<file path="src/rtl/div_pkg.sv">
// ---------------------------------------------------------------------------
// div_pkg
// Shared constants and enumerations for the multi-cycle RV32M divider.
//   XLEN    : architectural register width
//   ITER    : number of restoring iterations per operation (equals XLEN)
//   op_e    : DIV / DIVU / REM / REMU encoding as presented on the op port
//   state_e : sequencer states
// ---------------------------------------------------------------------------
package div_pkg;

    localparam int XLEN = 32;
    localparam int ITER = XLEN;

    typedef enum logic [1:0] {
        OP_DIV  = 2'b00,
        OP_DIVU = 2'b01,
        OP_REM  = 2'b10,
        OP_REMU = 2'b11
    } op_e;

    typedef enum logic [1:0] {
        IDLE = 2'b00,
        CALC = 2'b01,
        FIN  = 2'b10
    } state_e;

    // op[0] clear means the signed variant (DIV / REM)
    function automatic logic op_is_signed(input logic [1:0] op);
        return ~op[0];
    endfunction

    // op[1] set means the remainder is requested (REM / REMU)
    function automatic logic op_is_rem(input logic [1:0] op);
        return op[1];
    endfunction

endpackage

</file>
<file path="src/rtl/div_step.sv">
// ---------------------------------------------------------------------------
// div_step
// One combinational restoring-division step.
// Ports:
//   rem_i     : current partial remainder (always < divisor between steps)
//   q_msb_i   : dividend/quotient bit shifted into the remainder this step
//   divisor_i : divisor magnitude
//   rem_o     : partial remainder after the step
//   q_bit_o   : quotient bit produced by the step
// The shifted remainder is WIDTH+1 bits wide so that the MSB of the trial
// difference is the borrow: rem' < 2*divisor, hence a non-negative
// difference is < 2^WIDTH and a negative one sets bit WIDTH.
// ---------------------------------------------------------------------------
module div_step #(
    parameter int WIDTH = 32
) (
    input  logic [WIDTH-1:0] rem_i,
    input  logic             q_msb_i,
    input  logic [WIDTH-1:0] divisor_i,
    output logic [WIDTH-1:0] rem_o,
    output logic             q_bit_o
);

    logic [WIDTH:0] shifted;
    logic [WIDTH:0] diff;
    logic           borrow;

    always_comb begin
        shifted = {rem_i, q_msb_i};
        // a + ~b + 1 over WIDTH+1 bits
        diff    = shifted + ~{1'b0, divisor_i} + {{WIDTH{1'b0}}, 1'b1};
        borrow  = diff[WIDTH];
        rem_o   = borrow ? shifted[WIDTH-1:0] : diff[WIDTH-1:0];
        q_bit_o = ~borrow;
    end

endmodule

</file>
<file path="src/rtl/div_seq_32.sv">
// ---------------------------------------------------------------------------
// div_seq_32
// Multi-cycle RV32M DIV/DIVU/REM/REMU sequencer. One restoring step per clock
// through a shared div_step datapath; busy stalls the core until done pulses.
// Ports:
//   clk      : system clock, rising edge
//   rst      : asynchronous active-high reset
//   start    : request, sampled only while idle
//   op       : 00 DIV, 01 DIVU, 10 REM, 11 REMU
//   dividend : rs1, captured on accept
//   divisor  : rs2, captured on accept
//   busy     : operation in progress
//   done     : one-cycle pulse, result valid
//   result   : quotient or remainder, held until next done or reset
// Build option:
//   DIV_SEQ_FAST_EN : divide-by-zero and signed overflow skip the CALC phase
//                     (done after 2 edges instead of 34). Results are the same.
// ---------------------------------------------------------------------------
module div_seq_32
    import div_pkg::*;
#(
    parameter int WIDTH = XLEN
) (
    input  logic             clk,
    input  logic             rst,
    input  logic             start,
    input  logic [1:0]       op,
    input  logic [WIDTH-1:0] dividend,
    input  logic [WIDTH-1:0] divisor,
    output logic             busy,
    output logic             done,
    output logic [WIDTH-1:0] result
);

    localparam int CNT_W = $clog2(WIDTH);
    localparam logic [CNT_W-1:0] LAST_STEP = CNT_W'(WIDTH - 1);
    localparam logic [WIDTH-1:0] MIN_NEG   = {1'b1, {(WIDTH-1){1'b0}}};

    state_e           state_q;
    op_e              op_q;
    logic             sign_a_q;     // dividend negative (signed ops only)
    logic             sign_b_q;     // divisor negative (signed ops only)
    logic             div0_q;
    logic             ovf_q;
    logic [WIDTH-1:0] orig_q;       // raw dividend for the REM-by-zero result
    logic [WIDTH-1:0] quo_q;        // holds |dividend|, shifts into quotient
    logic [WIDTH-1:0] dvs_q;        // |divisor|
    logic [WIDTH-1:0] rem_q;
    logic [CNT_W-1:0] count_q;
    logic [WIDTH-1:0] result_q;
    logic             busy_q;
    logic             done_q;

    // Accept-edge operand conditioning
    logic             acc_signed;
    logic             acc_neg_a;
    logic             acc_neg_b;
    logic [WIDTH-1:0] acc_abs_a;
    logic [WIDTH-1:0] acc_abs_b;
    logic             acc_div0;
    logic             acc_ovf;

    always_comb begin
        acc_signed = op_is_signed(op);
        acc_neg_a  = acc_signed & dividend[WIDTH-1];
        acc_neg_b  = acc_signed & divisor[WIDTH-1];
        acc_abs_a  = acc_neg_a ? (~dividend + 1'b1) : dividend;
        acc_abs_b  = acc_neg_b ? (~divisor + 1'b1) : divisor;
        acc_div0   = (divisor == '0);
        acc_ovf    = acc_signed && (dividend == MIN_NEG) && (divisor == '1);
    end

    // Shared restoring step
    logic [WIDTH-1:0] rem_d;
    logic             qbit_d;

    div_step #(
        .WIDTH (WIDTH)
    ) u_step (
        .rem_i     (rem_q),
        .q_msb_i   (quo_q[WIDTH-1]),
        .divisor_i (dvs_q),
        .rem_o     (rem_d),
        .q_bit_o   (qbit_d)
    );

    // Final fixups: divide-by-zero wins over overflow, which wins over sign
    // correction. Sign flags are only ever set for signed ops, so unsigned
    // results pass through untouched.
    logic [WIDTH-1:0] result_d;

    always_comb begin
        result_d = '0;
        if (div0_q) begin
            result_d = op_is_rem(op_q) ? orig_q : '1;
        end else if (ovf_q) begin
            result_d = op_is_rem(op_q) ? '0 : MIN_NEG;
        end else if (op_is_rem(op_q)) begin
            result_d = sign_a_q ? (~rem_q + 1'b1) : rem_q;
        end else begin
            result_d = (sign_a_q ^ sign_b_q) ? (~quo_q + 1'b1) : quo_q;
        end
    end

    always_ff @(posedge clk or posedge rst) begin
        if (rst) begin
            state_q  <= IDLE;
            op_q     <= OP_DIV;
            sign_a_q <= 1'b0;
            sign_b_q <= 1'b0;
            div0_q   <= 1'b0;
            ovf_q    <= 1'b0;
            orig_q   <= '0;
            quo_q    <= '0;
            dvs_q    <= '0;
            rem_q    <= '0;
            count_q  <= '0;
            result_q <= '0;
            busy_q   <= 1'b0;
            done_q   <= 1'b0;
        end else begin
            done_q <= 1'b0;
            case (state_q)
                IDLE: begin
                    if (start) begin
                        op_q     <= op_e'(op);
                        sign_a_q <= acc_neg_a;
                        sign_b_q <= acc_neg_b;
                        div0_q   <= acc_div0;
                        ovf_q    <= acc_ovf;
                        orig_q   <= dividend;
                        quo_q    <= acc_abs_a;
                        dvs_q    <= acc_abs_b;
                        rem_q    <= '0;
                        count_q  <= '0;
                        busy_q   <= 1'b1;
`ifdef DIV_SEQ_FAST_EN
                        state_q  <= (acc_div0 || acc_ovf) ? FIN : CALC;
`else
                        state_q  <= CALC;
`endif
                    end
                end
                CALC: begin
                    rem_q   <= rem_d;
                    quo_q   <= {quo_q[WIDTH-2:0], qbit_d};
                    count_q <= count_q + 1'b1;
                    if (count_q == LAST_STEP) begin
                        state_q <= FIN;
                    end
                end
                FIN: begin
                    result_q <= result_d;
                    done_q   <= 1'b1;
                    busy_q   <= 1'b0;
                    state_q  <= IDLE;
                end
                default: begin
                    state_q <= IDLE;
                    busy_q  <= 1'b0;
                end
            endcase
        end
    end

    assign busy   = busy_q;
    assign done   = done_q;
    assign result = result_q;

endmodule
</file>
<file path="config.mk">
export PLATFORM = ihp-sg13g2
export DESIGN_NAME = div_seq_32
export DESIGN_NICKNAME = d
export VERILOG_FILES = /design/src/rtl/div_pkg.sv /design/src/rtl/div_step.sv /design/src/rtl/div_seq_32.sv
export SDC_FILE = /design/constraint.sdc
export NUM_CORES = 1
export LEC_CHECK = 0
export ABC_AREA = 0
export ABC_CLOCK_PERIOD_IN_PS = 3100
export BUFFER_PORTS_ARGS = -buffer_cell sg13g2_buf_2
export CAP_MARGIN = 25
export CORE_MARGIN = 20
export CORE_UTILIZATION = 55
export CTS_CLUSTER_DIAMETER = 40
export DETAILED_ROUTE_END_ITERATION = 10
export PLACE_DENSITY = 0.75
export SETUP_SLACK_MARGIN = 0.4
export SLEW_MARGIN = 15
export SYNTH_ARGS = -nofsm -noshare
export SYNTH_HDL_FRONTEND = slang
export SYNTH_HIERARCHICAL = 1
export SYNTH_SLANG_ARGS = --single-unit
export TNS_END_PERCENT = 50
</file>
<file path="constraint.sdc">
create_clock -name clk -period 3.1 [get_ports clk]
set_input_delay 0.155 -clock clk [delete_from_list [all_inputs] [get_ports clk]]
set_output_delay 0.155 -clock clk [all_outputs]
set_load 0.01 [all_outputs]
</file>
<file path="ihp-sg13g2_excerpts/config.mk">
# From ihp-sg13g2/config.mk (excerpt)
# The design's config.mk overrides what is set with ?=.
export DONT_USE_CELLS += \
sg13g2_lgcp_1 \
sg13g2_sighold \
sg13g2_slgcp_1 \
sg13g2_dfrbp_2
export IO_PLACER_V ?= Metal2
export IO_PLACER_H ?= Metal3
export MIN_ROUTING_LAYER    ?= Metal2
export MAX_ROUTING_LAYER    ?= Metal5
</file>
<file path="ihp-sg13g2_excerpts/tech.lef">
# From ihp-sg13g2/lef/sg13g2_tech.lef (excerpt)
LAYER Metal2
  TYPE ROUTING ;
  DIRECTION VERTICAL ;
  PITCH 0.48 ;
  WIDTH 0.20 ;
END Metal2
LAYER Metal3
  TYPE ROUTING ;
  DIRECTION HORIZONTAL ;
  PITCH 0.42 ;
  WIDTH 0.20 ;
END Metal3
LAYER Metal4
  TYPE ROUTING ;
  DIRECTION VERTICAL ;
  PITCH 0.48 ;
  WIDTH 0.20 ;
END Metal4
LAYER Metal5
  TYPE ROUTING ;
  DIRECTION HORIZONTAL ;
  PITCH 0.42 ;
  WIDTH 0.20 ;
END Metal5
# From ihp-sg13g2/lef/sg13g2_stdcell.lef (excerpt)
SITE CoreSite
  CLASS CORE ;
  SIZE 0.48 BY 3.78 ;
END CoreSite
</file>
<file path="ihp-sg13g2_excerpts/setRC.tcl">
# From ihp-sg13g2/setRC.tcl (excerpt)
# Resistance in kohm and capacitance in pF, per um of wire. Final timing uses extracted values instead.
set_layer_rc -layer Metal2 -resistance 2.53519E-03 -capacitance 1.69121E-04
set_layer_rc -layer Metal3 -resistance 1.54329E-03 -capacitance 1.82832E-04
set_layer_rc -layer Metal4 -resistance 6.31424E-04 -capacitance 1.66454E-04
set_layer_rc -layer Metal5 -resistance 6.84051E-04 -capacitance 8.57431E-05
set_wire_rc -signal -resistance 2.07259E-03 -capacitance 1.73072E-04
set_wire_rc -clock -resistance 2.48603E-03 -capacitance 1.44812E-04
</file>
<file path="ihp-sg13g2_excerpts/cells.lib">
/* An excerpt, not the whole library; the values are those that the flow read. Cells: for some kinds
   of gate, the type with the most total area after synthesis of run 1. Some cells of the worst
   setup path after layout of run 1 are included. Delay tables are given for some arcs of that path.
   Of an arc's conditions, only those that set its delay on the path are kept. Other cells,
   attributes and tables are omitted. */
/* ihp-sg13g2/lib/sg13g2_stdcell_typ_1p20V_25C.lib */
library (sg13g2_stdcell_typ_1p20V_25C) {
  delay_model : table_lookup;
  capacitive_load_unit (1,pf);
  leakage_power_unit : "1pW";
  time_unit : "1ns";
  voltage_unit : "1V";
  nom_temperature : 25;
  nom_voltage : 1.2;
  operating_conditions (sg13g2_stdcell_typ_1p20V_25C) {
    process : 1;
    temperature : 25;
    voltage : 1.2;
  }
  lu_table_template (TIMING_DELAY_7x7ds1) {
    variable_1 : input_net_transition;
    variable_2 : total_output_net_capacitance;
  }
  cell (sg13g2_a21oi_2) {
    area : 14.5152;
    pin (Y) {
      direction : "output";
      function : "!((A1*A2)+B1)";
      max_capacitance : 0.6;
      timing () {
        related_pin : "B1";
        timing_sense : negative_unate;
        timing_type : combinational;
        when : "(A1 * !A2)";
        cell_fall (TIMING_DELAY_7x7ds1) {
          index_1 ("0.0186, 0.0966, 0.174, 0.3294, 0.6408, 1.263, 2.5074");
          index_2 ("0.001, 0.0468, 0.078, 0.1296, 0.216, 0.36, 0.6");
          values ( \
            "0.0200406, 0.0739098, 0.108519, 0.165749, 0.261548, 0.421173, 0.687107", \
            "0.0394624, 0.119988, 0.157618, 0.216028, 0.3119, 0.471491, 0.737727", \
            "0.0497939, 0.154382, 0.198627, 0.262377, 0.360806, 0.520725, 0.786384", \
            "0.0622819, 0.205823, 0.262563, 0.340039, 0.450943, 0.616969, 0.883554", \
            "0.0789811, 0.281389, 0.358929, 0.461097, 0.599113, 0.792207, 1.0768", \
            "0.099006, 0.385669, 0.496649, 0.637281, 0.824483, 1.07112, 1.41148", \
            "0.121856, 0.518817, 0.680443, 0.886036, 1.14591, 1.48727, 1.9311" \
          );
        }
      }
    }
    pin (A1) {
      direction : "input";
      capacitance : 0.00581304;
    }
    pin (A2) {
      direction : "input";
      capacitance : 0.00608028;
    }
    pin (B1) {
      direction : "input";
      capacitance : 0.00564011;
    }
  }
  cell (sg13g2_dfrbpq_1) {
    area : 48.9888;
    cell_leakage_power : 510.516;
    pin (Q) {
      direction : "output";
      function : "IQ";
      max_capacitance : 0.3;
    }
    pin (CLK) {
      direction : "input";
      capacitance : 0.00276968;
    }
    pin (D) {
      direction : "input";
      capacitance : 0.00141962;
    }
    pin (RESET_B) {
      direction : "input";
      capacitance : 0.00508666;
    }
    ff (IQ,IQN) {
      clear : "RESET_B'";
      clocked_on : "CLK";
      next_state : "D";
    }
  }
  cell (sg13g2_nand4_1) {
    area : 10.8864;
    pin (Y) {
      direction : "output";
      function : "!(A*B*C*D)";
      max_capacitance : 0.3;
      timing () {
        related_pin : "D";
        timing_sense : negative_unate;
        timing_type : combinational;
        cell_fall (TIMING_DELAY_7x7ds1) {
          index_1 ("0.0186, 0.0966, 0.174, 0.3294, 0.6408, 1.263, 2.5074");
          index_2 ("0.001, 0.0234, 0.039, 0.0648, 0.108, 0.18, 0.3");
          values ( \
            "0.0829563, 0.26089, 0.383439, 0.585524, 0.924268, 1.4886, 2.429", \
            "0.108794, 0.289985, 0.412895, 0.615797, 0.954387, 1.51909, 2.45905", \
            "0.1265, 0.313436, 0.436884, 0.639755, 0.978807, 1.54337, 2.48389", \
            "0.15249, 0.354015, 0.480567, 0.684932, 1.02435, 1.58912, 2.53059", \
            "0.187634, 0.422377, 0.557601, 0.77073, 1.11463, 1.68012, 2.62139", \
            "0.228723, 0.531543, 0.685669, 0.918641, 1.28188, 1.86062, 2.80524", \
            "0.284925, 0.693449, 0.885356, 1.15815, 1.56272, 2.18255, 3.1595" \
          );
        }
      }
    }
    pin (A) {
      direction : "input";
      capacitance : 0.00287103;
    }
    pin (B) {
      direction : "input";
      capacitance : 0.00301034;
    }
    pin (C) {
      direction : "input";
      capacitance : 0.00302907;
    }
    pin (D) {
      direction : "input";
      capacitance : 0.00299934;
    }
  }
  cell (sg13g2_o21ai_1) {
    area : 9.072;
    cell_leakage_power : 126.64;
    pin (Y) {
      direction : "output";
      function : "!((A1+A2)*B1)";
      max_capacitance : 0.3;
    }
    pin (A1) {
      direction : "input";
      capacitance : 0.00337155;
    }
    pin (A2) {
      direction : "input";
      capacitance : 0.0033406;
    }
    pin (B1) {
      direction : "input";
      capacitance : 0.00320963;
    }
  }
  cell (sg13g2_xnor2_1) {
    area : 14.5152;
    cell_leakage_power : 194.767;
    pin (Y) {
      direction : "output";
      function : "!(A^B)";
      max_capacitance : 0.3;
    }
    pin (A) {
      direction : "input";
      capacitance : 0.00562179;
    }
    pin (B) {
      direction : "input";
      capacitance : 0.00508831;
    }
  }
}
</file>
== Cells and area after synthesis of run 1, for the excerpt's cell types ==
Cells by type
  dfrbpq_1: count 174, total area 8524.1 sq um
  o21ai_1: count 187, total area 1696.5 sq um
  xnor2_1: count 108, total area 1567.6 sq um
  nand4_1: count 30, total area 326.6 sq um
  a21oi_2: count 5, total area 72.6 sq um
  other types (34): count 1095, total area 10539.7 sq um
  total: count 1599, total area 22727.0 sq um

== Worst setup path after layout of run 1, arc by arc ==
Loads are pin plus wire capacitance. Wire resistance can move a delay away from a plain table lookup.
Launch
  kind: reg2reg
  clock arrival at the launching flip-flop: 0.3647 ns
Arcs
  dfrbpq_1: pins CLK -> Q, transitions rise -> rise, wire delay to the input 0.0000 ns, input slew 0.0294 ns, load 0.0137 pF, arc delay 0.1985 ns, output arrival 0.5632 ns
  nor2b_2: pins B_N -> Y, transitions rise -> rise, wire delay to the input 0.0001 ns, input slew 0.0642 ns, load 0.0295 pF, arc delay 0.1848 ns, output arrival 0.7482 ns
  a221oi_1: pins B2 -> Y, transitions rise -> fall, wire delay to the input 0.0005 ns, input slew 0.1376 ns, load 0.0074 pF, arc delay 0.1220 ns, output arrival 0.8706 ns
  o21ai_1: pins A1 -> Y, transitions fall -> rise, wire delay to the input 0.0001 ns, input slew 0.1083 ns, load 0.0154 pF, arc delay 0.2022 ns, output arrival 1.0729 ns
  a21oi_2: pins A1 -> Y, transitions rise -> fall, wire delay to the input 0.0003 ns, input slew 0.1835 ns, load 0.0092 pF, arc delay 0.1062 ns, output arrival 1.1794 ns
  o21ai_1: pins A2 -> Y, transitions fall -> rise, wire delay to the input 0.0001 ns, input slew 0.0717 ns, load 0.0262 pF, arc delay 0.2592 ns, output arrival 1.4387 ns
  nand4_1: pins D -> Y, transitions rise -> fall, wire delay to the input 0.0011 ns, input slew 0.2823 ns, load 0.0045 pF, arc delay 0.1755 ns, output arrival 1.6152 ns
  nand4_1: pins A -> Y, transitions fall -> rise, wire delay to the input 0.0001 ns, input slew 0.1108 ns, load 0.0038 pF, arc delay 0.0655 ns, output arrival 1.6808 ns
  buf_2: pins A -> X, transitions rise -> rise, wire delay to the input 0.0000 ns, input slew 0.0538 ns, load 0.0177 pF, arc delay 0.0985 ns, output arrival 1.7794 ns
  a21oi_2: pins B1 -> Y, transitions rise -> fall, wire delay to the input 0.0003 ns, input slew 0.0470 ns, load 0.0070 pF, arc delay 0.0354 ns, output arrival 1.8150 ns
  or3_1: pins A -> X, transitions fall -> fall, wire delay to the input 0.0000 ns, input slew 0.0452 ns, load 0.0071 pF, arc delay 0.1626 ns, output arrival 1.9776 ns
  a221oi_1: pins A1 -> Y, transitions fall -> rise, wire delay to the input 0.0001 ns, input slew 0.0451 ns, load 0.0039 pF, arc delay 0.1426 ns, output arrival 2.1202 ns
  buf_2: pins A -> X, transitions rise -> rise, wire delay to the input 0.0000 ns, input slew 0.1197 ns, load 0.0227 pF, arc delay 0.1345 ns, output arrival 2.2547 ns
  buf_1: pins A -> X, transitions rise -> rise, wire delay to the input 0.0005 ns, input slew 0.0584 ns, load 0.0415 pF, arc delay 0.1826 ns, output arrival 2.4379 ns
  nor2_1: pins A -> Y, transitions rise -> fall, wire delay to the input 0.0006 ns, input slew 0.1741 ns, load 0.0056 pF, arc delay 0.0855 ns, output arrival 2.5239 ns
  xor2_1: pins B -> X, transitions fall -> fall, wire delay to the input 0.0000 ns, input slew 0.0553 ns, load 0.0038 pF, arc delay 0.1033 ns, output arrival 2.6272 ns
  a22oi_1: pins B2 -> Y, transitions fall -> rise, wire delay to the input 0.0000 ns, input slew 0.0596 ns, load 0.0052 pF, arc delay 0.0894 ns, output arrival 2.7166 ns
  inv_1: pins A -> Y, transitions rise -> fall, wire delay to the input 0.0000 ns, input slew 0.0966 ns, load 0.0027 pF, arc delay 0.0455 ns, output arrival 2.7622 ns
At the end point
  arrival time: 2.7622 ns
  required time: 3.3487 ns
  setup slack: 0.5865 ns

==> out/qor.yml, run 1 <==
metal2Wirelength_um: 24600
avgSynthCellArea_um2: 14.2
min_path_type: "primary input to flop"
ant_nets: 0
cts_tree: "done"
maxSlewHeadroom_pct: 72.2
synth_top_cell_area_share_pct: 37.5
critPathLaunchType: "flop"
wl_per_cell_um: 27.8
synth_ff_type: "dfrbpq_1"
ff2ff_setup_slack_ns: 0.59
fin_skew_ns: 0.0242
grt_pass1_vias: 11900
tap_cells: 0
cts_buffers: 49
utilization_pct: 63.4
port_buffers: 102
finalSetupViolCount: 0
rows: 53
outcome: "finished, violations left"
drv_fanout: 1
via_per_inst: 6.75
grt_pass1_wl_um: 78400
violations: "max-fanout violations"
total_leakage_power_nw: 1100
rsz0062_at_grt: "no"
crit_arrival_ns: 2.76
tightest_slew_ns: 0.698
globalRouteOverflowTotal: 0
antenna_found_initial: 0
clk_latency_ns: 0.39
ys_warn_count: 4
cts.sinks: 174
wirelength_um: 50900
p_total_w: 0.0131
final_layout_size_suffix_gt1_share_pct: 9.78
fin_crit_sh_pct: 81.1
metal3_length_um: 23100
ys_seq_area_share_pct: 37.5
htreeDepth: 5
clockBufferDepth: 3
cts_root_buffer: "buf_8"
holdWs_ns: 0.0182
netlist_area_mm2: 0.0227
diodes: 0
clk_pin_slew_ns: 0.03
drtIter0Drc: 814
worst_ir_drop_vdd_uv: 13900
drc_errors: 0
grt_max_degree: 17
core_mm2: 0.0407
grt_usage_pct: 11.2
cap_violations: 0
critical_path.max_fanout: 8
area_growth_pct: 13.4
die-area_mm2: 0.0592
start_util_pct: 55.9
fmax_mhz: 398
nets: 1888
tns_ns: 0
fin_cells: 1831
dp_cells: 1724
wl_metal4_um: 3230
maxSlewViolCount: 0
hold_viol: 0
ctsResizeCount: 0
synthTopCellsByArea: "dfrbpq_1 (38%), o21ai_1 (7.5%), xnor2_1 (6.9%)"
critPathKind: "flop to flop"
die_y_um: 243
synth_largest_area_cell: "dfrbpq_1"
synth_cells: 1599
die_w_um: 243
ys_ff_latch: 174
vias: 12400
hpwl_um: 39600
crit_path_end_kind: "flop"
fin_crit_ns: 2.51
first_pass_iters: 5
gp_congestion: 0.517
required_ns: 3.35
ios: 103
fillers: 2085
synth_cell_type_count: 39
p_per_area_mw_per_mm2: 507
syn_nets: 1668
through the flow:
| step | instance area, um2 | worst slack [ns] |
|---|---|---|
| global placement | 23600 | 0.424 |
| CTS | 25700 | 0.480 |
| floorplan | 22700 | 0.978 |
| global route | 25800 | 0.390 |
| finish | 25800 | 0.586 |
| detailed placement | 23600 | 0.312 |
per-layer routing:
metal,vias to the layer above,track usage [%],part of all wire [%]
Metal1,6120,-,-
Metal2,5715,27.2,48
Metal3,512,18.1,45
Metal4,6,0.484,6.3
Metal5,-,0,0.073
report_power, final:
group,internal (W),switching [W]
registers,0.00449,0.000799
logic,0.00242,0.00303
clock network,0.00155,0.000781
logic make-up after synthesis:
kind of cell | after synthesis | share of synthesized area (%)
simple gates | 588 | 23.3
compound gates | 396 | 17.6
buf+inv | 233 | 7.66
flops | 174 | 37.5
xor+xnor | 169 | 10.8
mux | 39 | 3.13
cell usage after synthesis (13+ instances only):
library cell	instances
buf_4	13
mux2_1	37
nor2_1	145
a21o_1	14
inv_1	110
a221oi_1	43
nand3_1	29
nand2_1	120
nand4_1	30
xnor2_1	108
xor2_1	61
nor4_1	37
nor2b_1	38
or4_1	13
a21oi_1	94
dfrbpq_1	174
a22oi_1	53
o21ai_1	187
buf_1	90
nand2b_1	46
nor3_1	64
layout by cell type (no fill, tap or decap), types with 53 or more instances in the layout:
cell      instances
buf_1           149
nor2_1          145
nor3_1           64
o21ai_1         187
a21oi_1          94
dfrbpq_1        174
nand2_1         120
xor2_1           61
xnor2_1         108
a22oi_1          53
buf_2           108
inv_1           123
registers in the layout (all words and copies together) (netlist names):
| name | flops |
|---|---|
| state_q | 2 |
| op_q | 1 |
| dvs_q | 32 |
| count_q | 5 |
| div0_q | 1 |
| orig_q | 32 |
| done | 1 |
| busy | 1 |
| ovf_q | 1 |
| quo_q | 32 |
| sign_b_q | 1 |
| result | 32 |
| rem_q | 32 |
| sign_a_q | 1 |
critical path: stages (launching register included):
cell and delay [ns]:
dfrbpq_1 0.20, nor2b_2 0.18, a221oi_1 0.12, o21ai_1 0.20, a21oi_2 0.11, o21ai_1 0.26
nand4_1 0.18, nand4_1 0.07, buf_2 0.10, a21oi_2 0.04, or3_1 0.16, a221oi_1 0.14
buf_2 0.13, buf_1 0.18, nor2_1 0.09, xor2_1 0.10, a22oi_1 0.09, inv_1 0.05
area by class of cell:
type | instances | area [um2] | area share (%)
sequential | 174 | 8520 | 33.1
multi-input combinational | 1192 | 12500 | 48.3
timing repair buffer | 290 | 2600 | 10.1
clock inverter | 14 | 76.2 | 0.296
inverter | 112 | 615 | 2.39
clock buffer | 49 | 1500 | 5.83
worst paths after layout:
path                        startpoint    endpoint  cells past startpoint
setup / recovery              dvs_q[0]    rem_q[7]                     17
hold / removal             divisor[29]   dvs_q[29]                      3
setup reg to reg              dvs_q[0]    rem_q[7]                     17
hold reg to reg              result[3]   result[3]                      2
max in group asynchronous          rst    rem_q[4]                      6
min in group asynchronous          rst  result[26]                      2
what timing repair did:
item | 4_1_cts | 5_1_grt
endpoints found under the hold margin | 35 | 0
pin swaps | 1 | 7
endpoints found under the setup margin | 20 | 30
setup buffers | 2 | 9
cloned | 0 | 0
hold buffers | 33 | 0
No activity file was read; power rests on OpenSTA's default activity.
==> inputs of run 2 (changes only) <==
Settings changed: ABC_CLOCK_PERIOD_IN_PS 3100 to 2300.
Clock period 3.1 ns to 2.3 ns, I/O delays scaled along.
==> run 2 against run 1 <==
Net effect: the run ends with max-fanout violations, negative setup slack unresolved; utilization grew 3.5 points; final cell count grew 5.7%; total power grew 43%; clock-buffer cell count is the same; clock skew shrank 0.0070 ns; critical path depth grew 2; routed wire length grew 7.2%; combinational power grew 57%; non-clock buffer count grew 105; critical endpoint is now rem_q[9].
==> out/qor.yml, run 2 (same netlist as run 1, synthesis figures left out) <==
finalSetupViolCount: 1  # +1
r2r-end: "rem_q[9]"
wl_per_cell_um: 28.2  # +1.4%
p_total_w: 0.0187  # +43%
diodes: 0  # unchanged
maxSlewHeadroom_pct: 80.4  # +8.2 points
drtIter0Drc: 1046  # +29%
cpMostUsedCell: "nand4_1"
cap_violations: 0  # unchanged
fin_skew_ns: 0.0172  # -0.00699 ns
maxSlewViolCount: 0  # unchanged
hold_viol: 0  # unchanged
worst_ir_drop_vdd_uv: 13200  # -4.9%
outcome: "finished, violations left"
crit_buf_inv: 6  # +2
cts_buffers: 49  # unchanged
wirelength_um: 54600  # +7.2%
hpwl_um: 41500  # +5.0%
required_ns: 2.57  # -0.78 ns
total_leakage_power_nw: 1030  # -6.5%
cp-startpoint: "rem_q[17]"
critical_path.max_fanout: 7  # -1
p_per_area_mw_per_mm2: 687  # +35%
cp_slowest_cell: "dfrbpq_1"
core_mm2: 0.0407  # unchanged
final_common_cell: "buf_1"
critPathKind: "flop to flop"
violations: "max-fanout violations, negative setup slack"
first_pass_iters: 5  # unchanged
grt_usage_pct: 11.9  # +0.74 points
clk_latency_ns: 0.38  # about the same
via_per_inst: 6.72  # -0.44%
final_layout_size_suffix_gt1_share_pct: 12.7  # +2.9 points
reg2regPathDepth: 19  # +2
crit_path_max_incr_delay_ns: 0.22  # -0.04 ns
rows: 53  # unchanged
vias: 13000  # +5.3%
rsz0062_at_grt: "yes"
cts.sinks: 174  # unchanged
fin_ws_ns: -0.0263  # -0.613 ns
ios: 103  # unchanged
min_path_type: "primary input to flop"
holdPathStages: 3  # unchanged
tap_cells: 0  # unchanged
fmax_mhz: 430  # +8.0%
fin_crit_sh_pct: 101  # +20 points
grt_pass1_vias: 12400  # +4.1%
die-area_mm2: 0.0592  # unchanged
holdWs_ns: 0.0311  # +0.0129 ns
grt_pass1_wl_um: 83300  # +6.2%
nets: 1993  # +5.6%
area_growth_pct: 19.7
crit_path_end_kind: "flop"
cts_tree: "done"
crit_arrival_ns: 2.60  # -0.16 ns
rr_startpoint: "rem_q[17]"
hold_path_end: "dvs_q[1]"
drv_fanout: 1  # unchanged
ant_nets: 0  # unchanged
die_y_um: 243  # unchanged
min_from: "divisor[1]"
htreeDepth: 5  # unchanged
ff2ff_setup_slack_ns: -0.03  # -0.61 ns
globalRouteOverflowTotal: 0  # unchanged
gp_congestion: 0.516  # -0.19%
grt_max_degree: 17  # unchanged
critPathLaunchType: "flop"
fillers: 1999  # -4.1%
die_w_um: 243  # unchanged
layout_common_cells: "buf_1 (206), o21ai_1 (187), dfrbpq_1 (165)"
cts_root_buffer: "buf_8"
drc_errors: 0  # unchanged
fin_crit_ns: 2.33  # -0.187 ns
tightest_slew_ns: 0.493  # -0.205 ns
crit_family: "simple AND/OR/NAND/NOR gates"
clk_pin_slew_ns: 0.03  # about the same
clockBufferDepth: 3  # unchanged
crit_chain: "nor2b_2, a221oi_1, or4_1, nand4_1, nand4_1, nand4_1, nand4_1, buf_4, a21oi_2, buf_1, nor4_1, a221oi_1, buf_4, buf_1, buf_2, nor2_2, xor2_1, a22oi_1, inv_1"
antenna_found_initial: 0  # unchanged
port_buffers: 102  # unchanged
start_util_pct: 55.9  # unchanged
utilization_pct: 66.9  # +3.5 points
==> run 2: cell types whose count changed in the layout (fill, tap and decap cells not counted), sizes merged <==
| cell | delta |
|---|---|
| buf | +74 |
| dlygate4sd3 | +31 |
==> run 2: tightest hold or removal path, cell delays in order <==
cell and delay, ns:
buf_2 0.09, xor2_1 0.10, o21ai_1 0.07
==> run 2: how the worst max path moves through the flow <==
stage	slack, ns	endpoint	depth (start not counted)
after CTS	0.06	rem_q[4]	18
final	-0.03	rem_q[9]	19
after global placement	0.08	rem_q[17]	17
after global routing	-0.16	rem_q[26]	18
after detailed placement	-0.02	rem_q[12]	17
after floorplan	0.18	rem_q[22]	18
==> run 2: where the power goes <==
| part | switching [W] | internal [W] |
|---|---|---|
| Sequential | 0.000939 | 0.00607 |
| Clock | 0.00104 | 0.00208 |
| Combinational | 0.00468 | 0.00387 |
==> run 2: routing by layer <==
layer	up-vias	track usage (%)	routed length [um]
Metal5	-	0.0767	246
Metal4	25	0.529	3880
Metal3	635	18.3	23600
Metal1	6338	-	-
Metal2	6006	30.2	26900
==> run 2: what timing repair did <==
item,CTS,global route
hold buffers,63,1
hold endpoints to repair,73,1
setup buffers,25,12
resized for setup,15,45
setup endpoints to repair,33,54
pin swaps,13,26
==> run 2: area by class of cell <==
cell class                 count  area, um2  area share, %
clock buffer                  49       1500           5.53
clock inverter                14       76.2          0.280
inverter                     112        624           2.29
multi-input combinational   1192      12700           46.5
sequential                   174       8540           31.4
timing repair buffer         395       3800           14.0
==> run 2: stage by stage <==
stage / setup slack (ns) / instances / cell area [um2] / TNS, ns
floorplan: 0.178 / 1599 / 22700 / 0
global placement: 0.0841 / 1772 / 24000 / 0
detailed placement: -0.0223 / 1772 / 24000 / -0.148
CTS: 0.0646 / 1923 / 26900 / 0
global route: -0.157 / 1936 / 27200 / -3.43
finish: -0.0263 / 1936 / 27200 / -0.0263
